<file path="config.mk">
export PLATFORM = ihp-sg13g2
export DESIGN_NAME = load_store_unit
export DESIGN_NICKNAME = d
export VERILOG_FILES = /design/src/rtl/load_store_unit_pkg.sv /design/src/rtl/load_store_unit_align.sv /design/src/rtl/load_store_unit.sv
export SDC_FILE = /design/constraint.sdc
export NUM_CORES = 1
export LEC_CHECK = 0
export ABC_AREA = 1
export BUFFER_PORTS_ARGS = -buffer_cell sg13g2_buf_1
export CAP_MARGIN = 20
export CORE_MARGIN = 30
export CORE_UTILIZATION = 35
export CTS_BUF_LIST = sg13g2_buf_2 sg13g2_buf_4 sg13g2_buf_8
export CTS_CLUSTER_DIAMETER = 80
export CTS_CLUSTER_SIZE = 5
export DETAILED_ROUTE_END_ITERATION = 8
export SLEW_MARGIN = 0
export SYNTH_ARGS = -nofsm -noshare
export SYNTH_HDL_FRONTEND = slang
export SYNTH_SLANG_ARGS = --single-unit
</file>
<file path="constraint.sdc">
create_clock -name clk -period 5.95 [get_ports clk]
set_clock_uncertainty 0.15 [all_clocks]
set_input_delay 0.2975 -clock clk [delete_from_list [all_inputs] [get_ports clk]]
set_output_delay 0.2975 -clock clk [all_outputs]
set_load 0.02 [all_outputs]
</file>
<file path="src/rtl/load_store_unit_pkg.sv">
// ---------------------------------------------------------------------------
// load_store_unit_pkg : width/fault codes, FSM states and funct3 legality
// Revision: 1.0
// ---------------------------------------------------------------------------
`default_nettype none

package load_store_unit_pkg;

  localparam logic [2:0] LS_B  = 3'b000;
  localparam logic [2:0] LS_H  = 3'b001;
  localparam logic [2:0] LS_W  = 3'b010;
  localparam logic [2:0] LS_BU = 3'b100;
  localparam logic [2:0] LS_HU = 3'b101;

  localparam logic [1:0] LSU_OK       = 2'b00;
  localparam logic [1:0] LSU_MISALIGN = 2'b01;
  localparam logic [1:0] LSU_BUSERR   = 2'b10;
  localparam logic [1:0] LSU_ILLEGAL  = 2'b11;

  typedef enum logic [1:0] {
    LSU_IDLE = 2'd0,
    LSU_BUS  = 2'd1,
    LSU_RESP = 2'd2
  } lsu_state_e;

  // Stores have no unsigned variants, so only B/H/W are legal for them.
  function automatic logic funct3_legal(input logic is_store, input logic [2:0] f3);
    logic ok;
    case (f3)
      LS_B, LS_H, LS_W: ok = 1'b1;
      LS_BU, LS_HU:     ok = !is_store;
      default:          ok = 1'b0;
    endcase
    return ok;
  endfunction

endpackage

`default_nettype wire

</file>
<file path="src/rtl/load_store_unit_align.sv">
// ---------------------------------------------------------------------------
// load_store_unit_align : byte-lane steering, load extension, access checks
// Revision: 1.0
// ---------------------------------------------------------------------------
`default_nettype none

module load_store_unit_align
  import load_store_unit_pkg::*;
#(
  parameter int XLEN = 32
) (
  input  logic            is_store,
  input  logic [2:0]      funct3,
  input  logic [1:0]      addr_lo,
  input  logic [XLEN-1:0] store_data,
  output logic [1:0]      chk_fault,
  output logic [3:0]      wstrb,
  output logic [XLEN-1:0] wdata,
  input  logic            ld_is_store,
  input  logic [2:0]      ld_funct3,
  input  logic [1:0]      ld_off,
  input  logic [XLEN-1:0] rdata,
  output logic [XLEN-1:0] ld_data
);

  logic [XLEN-1:0] shifted;

  always_comb begin
    chk_fault = LSU_OK;
    if (!funct3_legal(is_store, funct3)) begin
      chk_fault = LSU_ILLEGAL;
    end else if ((funct3[1:0] == 2'b01 && addr_lo[0]) ||
                 (funct3[1:0] == 2'b10 && addr_lo != 2'b00)) begin
      chk_fault = LSU_MISALIGN;
    end
  end

  always_comb begin
    wstrb = 4'b0000;
    wdata = '0;
    if (is_store) begin
      case (funct3)
        LS_B: begin
          wstrb = 4'b0001 << addr_lo;
          wdata = {(XLEN/8){store_data[7:0]}};
        end
        LS_H: begin
          wstrb = 4'b0011 << addr_lo;
          wdata = {(XLEN/16){store_data[15:0]}};
        end
        default: begin
          wstrb = 4'b1111;
          wdata = store_data;
        end
      endcase
    end
  end

  // Aligned accesses guarantee the selected lane sits entirely in the word.
  always_comb begin
    shifted = rdata >> {ld_off, 3'b000};
    case (ld_funct3)
      LS_B:    ld_data = {{(XLEN-8){shifted[7]}}, shifted[7:0]};
      LS_BU:   ld_data = {{(XLEN-8){1'b0}}, shifted[7:0]};
      LS_H:    ld_data = {{(XLEN-16){shifted[15]}}, shifted[15:0]};
      LS_HU:   ld_data = {{(XLEN-16){1'b0}}, shifted[15:0]};
      default: ld_data = shifted;
    endcase
    if (ld_is_store) begin
      ld_data = '0;
    end
  end

endmodule

`default_nettype wire

</file>
<file path="src/rtl/load_store_unit.sv">
// ---------------------------------------------------------------------------
// load_store_unit : memory stage, one req/ack data-bus transaction per op
// Revision: 1.0
// ---------------------------------------------------------------------------
`default_nettype none

module load_store_unit
  import load_store_unit_pkg::*;
#(
  parameter int XLEN           = 32,
  parameter int TIMEOUT_CYCLES = 16,
  parameter int TO_W           = 5
) (
  input  logic            clk,
  input  logic            rst,
  input  logic            req_valid,
  output logic            req_ready,
  input  logic            is_store,
  input  logic [2:0]      funct3,
  input  logic [XLEN-1:0] addr,
  input  logic [XLEN-1:0] store_data,
  output logic            done,
  output logic [XLEN-1:0] load_data,
  output logic [1:0]      fault,
  output logic            mem_req,
  output logic            mem_we,
  output logic [XLEN-1:0] mem_addr,
  output logic [3:0]      mem_wstrb,
  output logic [XLEN-1:0] mem_wdata,
  input  logic            mem_ack,
  input  logic [XLEN-1:0] mem_rdata
);

  lsu_state_e      state_q, state_d;
  logic            ready_q, ready_d;
  logic            done_q, done_d;
  logic [1:0]      fault_q, fault_d;
  logic [XLEN-1:0] load_data_q, load_data_d;
  logic            mem_req_q, mem_req_d;
  logic            mem_we_q, mem_we_d;
  logic [XLEN-1:0] mem_addr_q, mem_addr_d;
  logic [3:0]      mem_wstrb_q, mem_wstrb_d;
  logic [XLEN-1:0] mem_wdata_q, mem_wdata_d;
  logic [TO_W-1:0] cnt_q, cnt_d;
  logic [2:0]      f3_q, f3_d;
  logic [1:0]      off_q, off_d;
  logic            st_q, st_d;

  logic [1:0]      chk_fault;
  logic [3:0]      wstrb;
  logic [XLEN-1:0] wdata;
  logic [XLEN-1:0] ld_data;
  logic [TO_W-1:0] cnt_inc;
  logic            leave_bus;

  load_store_unit_align #(.XLEN(XLEN)) u_lsu_align (
    .is_store    (is_store),
    .funct3      (funct3),
    .addr_lo     (addr[1:0]),
    .store_data  (store_data),
    .chk_fault   (chk_fault),
    .wstrb       (wstrb),
    .wdata       (wdata),
    .ld_is_store (st_q),
    .ld_funct3   (f3_q),
    .ld_off      (off_q),
    .rdata       (mem_rdata),
    .ld_data     (ld_data)
  );

  always_comb begin
    state_d     = state_q;
    ready_d     = ready_q;
    done_d      = 1'b0;
    fault_d     = fault_q;
    load_data_d = load_data_q;
    mem_req_d   = mem_req_q;
    mem_we_d    = mem_we_q;
    mem_addr_d  = mem_addr_q;
    mem_wstrb_d = mem_wstrb_q;
    mem_wdata_d = mem_wdata_q;
    cnt_d       = cnt_q;
    f3_d        = f3_q;
    off_d       = off_q;
    st_d        = st_q;
    cnt_inc     = cnt_q + 1'b1;
    leave_bus   = 1'b0;

    case (state_q)
      LSU_IDLE: begin
        if (req_valid) begin
          f3_d    = funct3;
          off_d   = addr[1:0];
          st_d    = is_store;
          ready_d = 1'b0;
          if (chk_fault != LSU_OK) begin
            state_d     = LSU_RESP;
            done_d      = 1'b1;
            fault_d     = chk_fault;
            load_data_d = '0;
          end else begin
            state_d     = LSU_BUS;
            mem_req_d   = 1'b1;
            mem_we_d    = is_store;
            mem_addr_d  = {addr[XLEN-1:2], 2'b00};
            mem_wstrb_d = wstrb;
            mem_wdata_d = wdata;
          end
        end
      end
      LSU_BUS: begin
        // An ack arriving on the timeout cycle still completes normally.
        if (mem_ack) begin
          leave_bus   = 1'b1;
          fault_d     = LSU_OK;
          load_data_d = ld_data;
        end else if (cnt_inc == TO_W'(TIMEOUT_CYCLES)) begin
          leave_bus   = 1'b1;
          fault_d     = LSU_BUSERR;
          load_data_d = '0;
        end else begin
          cnt_d = cnt_inc;
        end
        if (leave_bus) begin
          state_d     = LSU_RESP;
          done_d      = 1'b1;
          mem_req_d   = 1'b0;
          mem_we_d    = 1'b0;
          mem_wstrb_d = 4'b0000;
          cnt_d       = '0;
        end
      end
      LSU_RESP: begin
        state_d = LSU_IDLE;
        ready_d = 1'b1;
      end
      default: begin
        state_d = LSU_IDLE;
        ready_d = 1'b1;
      end
    endcase
  end

  always_ff @(posedge clk or posedge rst) begin
    if (rst) begin
      state_q     <= LSU_IDLE;
      ready_q     <= 1'b1;
      done_q      <= 1'b0;
      fault_q     <= LSU_OK;
      load_data_q <= '0;
      mem_req_q   <= 1'b0;
      mem_we_q    <= 1'b0;
      mem_addr_q  <= '0;
      mem_wstrb_q <= 4'b0000;
      mem_wdata_q <= '0;
      cnt_q       <= '0;
      f3_q        <= 3'b000;
      off_q       <= 2'b00;
      st_q        <= 1'b0;
    end else begin
      state_q     <= state_d;
      ready_q     <= ready_d;
      done_q      <= done_d;
      fault_q     <= fault_d;
      load_data_q <= load_data_d;
      mem_req_q   <= mem_req_d;
      mem_we_q    <= mem_we_d;
      mem_addr_q  <= mem_addr_d;
      mem_wstrb_q <= mem_wstrb_d;
      mem_wdata_q <= mem_wdata_d;
      cnt_q       <= cnt_d;
      f3_q        <= f3_d;
      off_q       <= off_d;
      st_q        <= st_d;
    end
  end

  assign req_ready = ready_q;
  assign done      = done_q;
  assign fault     = fault_q;
  assign load_data = load_data_q;
  assign mem_req   = mem_req_q;
  assign mem_we    = mem_we_q;
  assign mem_addr  = mem_addr_q;
  assign mem_wstrb = mem_wstrb_q;
  assign mem_wdata = mem_wdata_q;

endmodule

`default_nettype wire

</file>
==> results of run 1 <==
==> cells in the mapped netlist <==
cell      count  area (um^2)
a21o_1        1         12.7
a21oi_1      30          272
a21oi_2       1         14.5
a22oi_1       6         65.1
buf_1        10         72.6
buf_16        3          136
buf_2        12          109
buf_4         9          131
buf_8         7          165
dfrbpq_1    117         5730
inv_1        58          316
inv_2         5         36.3
inv_4         2         21.8
mux2_1       31          562
nand2_1     159         1150
nand2_2      64          697
nand2b_1     24          218
nand2b_2      2         29.0
nand3_1      41          372
nand3b_1      2         25.4
nor2_1       12         87.1
nor2_2        6         65.3
nor2b_1       1         9.07
nor2b_2       1         12.7
nor3_1        1         9.07
o21ai_1      80          726
tielo         1         7.26
xnor2_1       1         14.5
==> worst max-delay path, stage by stage (launching register included) <==
cell	delay, ps
dfrbpq_1	190
nor2_2	100
nand2_2	140
nand3b_1	430
buf_1	230
buf_1	180
buf_1	170
buf_1	200
mux2_1	170
==> worst paths after layout <==
check                                   from            end  slack (ps)  cells past startpoint
worst min register to register  load_data[4]   load_data[4]         130                      2
max in group asynchronous                rst   mem_addr[18]        4040                      9
min in group asynchronous                rst  load_data[20]         170                      2
worst max-delay path              state_q[1]   mem_addr[22]        3870                      8
worst min-delay path                 addr[2]    mem_addr[2]          40                      2
worst max register to register    state_q[1]   mem_addr[22]        3870                      8
==> power groups by stage <==
| stage | Clock, mW | Combinational (mW) | Sequential [mW] |
|---|---|---|---|
| after floorplan | 0 | 0.558 | 1.82 |
| after CTS | 0.893 | 1.01 | 1.67 |
| after global placement | 0 | 1.01 | 1.67 |
| after global routing | 0.936 | 1.11 | 1.69 |
| after detailed placement | 0 | 1.02 | 1.67 |
| final | 0.886 | 0.993 | 1.66 |
==> cell families (layout without fill, tap and decap cells) <==
group,Yosys count,in the layout,synth area share [%]
AND/OR/NAND/NOR,313,313,24.2
AO/OA/AOI/OAI,118,118,9.85
flip-flops,117,117,51.8
buffers and inverters,106,399,8.92
multiplexers,31,31,5.08
other,1,2,0.0656
XOR/XNOR,1,1,0.131
==> state kept, by name (all words and copies together), names as in the netlist <==
signal,cells
req_ready,1
st_q,1
state_q,2
mem_wdata,32
mem_wstrb,4
mem_addr,30
f3_q,3
off_q,2
mem_req,1
fault,2
done,1
load_data,32
cnt_q,5
mem_we,1
==> metal layers <==
layer   global-route usage (%)  vias to the layer above  wire, um
Metal5                       0                        -         0
Metal4                       0                        0       357
Metal2                    14.5                     2419     13300
Metal1                       -                     2860         -
Metal3                    12.1                       64     14800
==> layout make-up <==
class / instances / area (um^2)
flip-flops and latches: 117 / 5730
multi-input cells: 463 / 4350
tie cells: 2 / 14.5
fillers: 1935 / 17200
inverters: 65 / 374
clock buffers: 49 / 1160
repair buffers: 274 / 1990
clock inverters: 11 / 59.9
==> results.md, run 1 <==
* Core area at about 0.03 mm^2
* IR drop worst, VDD at 7.53 mV
* Final hold slack at between 30 and 40 ps
* DR iter-0 viols at 209
* Total GRT Usage at 6.60%
* Largest net degree at the start of global routing at 17
* Leakage at roughly 1100 nW
* Num rows at 46
* Cts repair resizes at 0
* CP required at about 6000 ps
* Status: finished with violations
* Antenna-violating nets left at 0
* Drt total wl at 28400 um
* Root Driver: buf_8
* RSZ-0062 raised after global routing: no
* Die ar. at between 0.05 and 0.06 mm^2
* Hold Fails Final Rpt at 0
* Grt total ovfl at 0
* Syn avg cell area at 16.1 um^2
* Slew Limit Fails at 0
* Clock Tree Buf Depth at 3
* Worst min path class: primary input to flip-flop
* Die Ht at 238 um
* Cts bufs inserted at 49
* N_diodes at 0
* Drt pass-1 iters at 4
* Type of the worst setup path: flip-flop to flip-flop
* Total power at 3.54 mW
* HPWL after DPL at 23800 um
* Most frequent cells in the layout: buf_1, nand2_1, dfrbpq_1, o21ai_1, inv_1
* Cell count after placement at 921
* Vias per cell at 5.45
* Crit path capture type: flip-flop
* Fin nets at 1076
* Vias at roughly 5300
* Tapcells at 0
* Via count of the first global-routing pass at 5887
* Int Pwr at 2.49 mW
* First-pass GRT wire length at 42300 um
* Sequential fraction of design power at 46.9%
* Power density cells at between 200 and 300 mW/mm^2
* Comb pwr share at 28.1%
* Final Critical Period at 2080 ps
* Place WS at between 3000 and 4000 ps
* Worst Slack Setup Final at 3870 ps
* Seq cells post-synth at 117
* Sw frac at 29.7%
* Commonest non-fill, non-tap cell in the layout: buf_1
* Post-Syn Instances at 687
* Area Overhead vs Synth at 23.5%
* H-tree levels at 5
* Final worst path period share at 35.0%
* Cts hold-fix bufs at 0
* Initial antenna violation count at 0
* Die Wd at 238 um
* CTS tree: done
* Setup TNS at 0 ps
* Drt drc at 0
* DP Area at about 0.012 mm^2
* MaxCap Viol Count at 0
* Starting density of the core at 35.9%
* Slew headroom at 82.2%
* Startpoint class of the critical path: flip-flop
* Clock slew at reported path FFs at ~20 ps
* Total clock sinks at 117
* Post-synthesis sequential area ratio at 51.8%
* Clock power frac at 25.0%
* Synth cell types at 28
* Worst-Skew Late Latency at approximately 300 ps
* Post-CTS Setup Bufs at 0
* Max-fanout violation count at 1
* Per-cell routed wire length at 29.0 um
* Non-Filler Instances at approximately 1000
* Warnings from Yosys at 1
* I/O pin cnt at 210
* Critical Path Fanout Max at 8
* Failing checks: fanout limit
* Arr. time, crit path at 2110 ps
* Final Instance Area at 0.0137 mm^2
* Max Fclk at 480 MHz
* GP Congestion at slightly below 0.6
* Final design utilization at 44.3%
* Net load switching power at approximately 1.1 mW
* Synthesized area at about 0.011 mm^2
* Share of cells above drive strength 1 at about an eighth
* Setup Viol. Count Final at 0
* IO buf count at 207
* Slew @ Worst Pin at 447 ps
Note: power is estimated with default switching activity, not from simulation.
==> run 2: changes to the inputs <==
- clock period: 5.95 -> 1.9 ns (I/O delays scaled with it)
==> run 2 against run 1 <==
  * The flow still finishes with violations (fanout limit)
  * Register-to-register slack got worse by 3700 ps
  * Sequential share of layout area down 4.3 points
  * First-iteration DRC count grew 78%
  * Routed wire length grew 8.2%
  * Sequential power grew to 3.1 times the previous value
  * Flip-flop and latch count stayed put
==> results.md, run 2 (synthesized netlist as in run 1, its figures left out) <==
* MaxCap Viol Count at 0 (unchanged)
* Die ar. at 0.0566 mm^2 (unchanged)
* DRT Metal2 WL at 15200 um (+14%)
* IO buf count at 207 (unchanged)
* Clock slew at reported path FFs at 20 ps (about the same)
* Arr. time, crit path at 1830 ps (-280 ps)
* WP buf/inv at 5 (+1)
* Slew Limit Fails at 0 (unchanged)
* DR iter-0 viols at 372 (+78%)
* Grt total ovfl at 0 (unchanged)
* Root Driver: buf_8
* Clock Tree Buf Depth at 3 (unchanged)
* CP startpoint: funct3[2]
* Vias at 5813 (+8.8%)
* Cts bufs inserted at 49 (unchanged)
* Num rows at 46 (unchanged)
* Status: finished with violations
* Die Ht at 238 um (unchanged)
* Final worst path period share at 95.2%
* Max Fclk at around 550 MHz
* Largest net degree at the start of global routing at 17 (unchanged)
* Failing checks: fanout limit
* Power density cells at 746 mW/mm^2 (+190%)
* Die Wd at 238 um (unchanged)
* Hold Fails Final Rpt at 0 (unchanged)
* Final hold slack at 34.8 ps (-1.76 ps)
* Critical Path Fanout Max at 7 (-1)
* HP Start: mem_rdata[25]
* Post-CTS Setup Bufs at 0 (unchanged)
* Metal4 WL at 738 um (+110%)
* Drt drc at 0 (unchanged)
* Drt pass-1 iters at 5 (+1)
* Startpoint class of the critical path: primary input
* CP required at 1920 ps (-4060 ps)
* Leakage at 1090 nW (-4.9%)
* CP peak stage delay at 380 ps (-50 ps)
* RSZ-0062 raised after global routing: no
* Commonest non-fill, non-tap cell in the layout: buf_1
* Most frequent cells in the layout: buf_1, nand2_1, dfrbpq_1, dlygate4sd3_1, o21ai_1
* First-pass GRT wire length at 45200 um (+6.9%)
* CP delay by family, top: buffers and inverters
* Drt total wl at 30700 um (+8.2%)
* Initial antenna violation count at 0 (unchanged)
* Type of the worst setup path: primary input to flip-flop
* Setup TNS at 0 ps (unchanged)
* Slew @ Worst Pin at 418 ps (-28.8 ps)
* Crit path capture type: flip-flop
* N_diodes at 0 (unchanged)
* HPWL after DPL at 23800 um (-0.11%)
* Total GRT Usage at 7.14% (+0.54 points)
* Worst-Skew Late Latency at 300 ps (about the same)
* I/O pin cnt at 210 (unchanged)
* Reg-to-Reg Start: off_q[0]
* Tapcells at 0 (unchanged)
* IR drop worst, VDD at 9.98 mV (+32%)
* Core area at 0.0309 mm^2 (unchanged)
* Area Overhead vs Synth at 37.5%
* Starting density of the core at 35.9% (unchanged)
* GP Congestion at 0.598 (+0.44%)
* Vias per cell at 5.38 (-1.2%)
* Metal3 routed WL at 14800 um (+0.49%)
* H-tree levels at 5 (unchanged)
* CP cell instances: dlygate4sd3_1 > buf_1 > nor2_2 > nand2_2 > inv_2 > buf_1 > nand2_1 > o21ai_1 > a21oi_1 > dlygate4sd3_1 > o21ai_1
* Worst min path class: primary input to flip-flop
* Final Critical Period at 1810 ps
* Fin nets at 1175 (+9.2%)
* Antenna-violating nets left at 0 (unchanged)
* Total clock sinks at 117 (unchanged)
* Via count of the first global-routing pass at 6122 (+4.0%)
* CTS tree: done
* Slew headroom at 83.3% (+1.1 points)
* Setup Viol. Count Final at 0 (unchanged)
* CP max-delay cell: dlygate4sd3_1
* Per-cell routed wire length at 28.5 um (-1.8%)
* Share of cells above drive strength 1 at 13.1% (-0.20 points)
* Max-fanout violation count at 1 (unchanged)
## run 2: repair_timing
| action | CTS | global route |
|---|---|---|
| endpoints found under the setup margin | 0 | 1 |
| hold buffers | 87 | 0 |
| gates resized for setup | 0 | 1 |
| hold endpoints to repair | 90 | 0 |
## run 2: path summary, 6_finish.rpt
kind                            cells past startpoint       endpoint  slack, ps
worst max-delay path                               11  mem_wdata[31]         90
worst min-delay path                                6   load_data[1]         30
worst max register to register                      8   load_data[4]        210
worst min register to register                      2       cnt_q[4]        120
max in group asynchronous                           5  load_data[26]        770
min in group asynchronous                           3   load_data[0]        340
## run 2: final cells by class
class	instances	area, um^2
Clock buffer	49	1160
Clock inverter	11	59.9
Fill cell	1799	15700
Inverter	65	376
Multi-Input combinational cell	463	4350
Sequential cell	117	5730
Tie cell	2	14.5
Timing Repair Buffer	373	3540
## run 2: worst min-delay path, stage by stage
cell and delay, ps:
buf_1 60, nand2_1 40, o21ai_1 60, nand2b_1 90, nand3_1 50, nand2_2 40
## run 2: routing by layer
layer / part of all wire (%) / global-route usage (%) / up-vias
Metal1: - / - / 3070
Metal2: 49 / 16.6 / 2629
Metal3: 48 / 12.3 / 114
Metal4: 2.4 / 0.0605 / 0
Metal5: 0 / 0 / -
## run 2: report_power, final
| group | internal (mW) | total, mW | switching (mW) |
|---|---|---|---|
| Clock | 1.90 | 2.78 | 0.884 |
| Sequential | 4.80 | 5.19 | 0.390 |
| Combinational | 1.31 | 3.38 | 2.07 |
## run 2: stage by stage
stage / setup WS (ps) / std cells / utilization [%] / total power, mW / cell area [um^2]
2_1_floorplan: 421 / 688 / - / 7.42 / 11100
3_3_place_gp: 450 / 933 / 40.8 / 8.39 / 12600
3_5_place_dp: 356 / 933 / 40.8 / 8.42 / 12600
4_1_cts: 26.3 / 1080 / 49.3 / 11.4 / 15200
5_1_grt: 8.33 / 1080 / 49.3 / 12.0 / 15200
6_report: 90.5 / 1080 / 49.3 / 11.4 / 15200
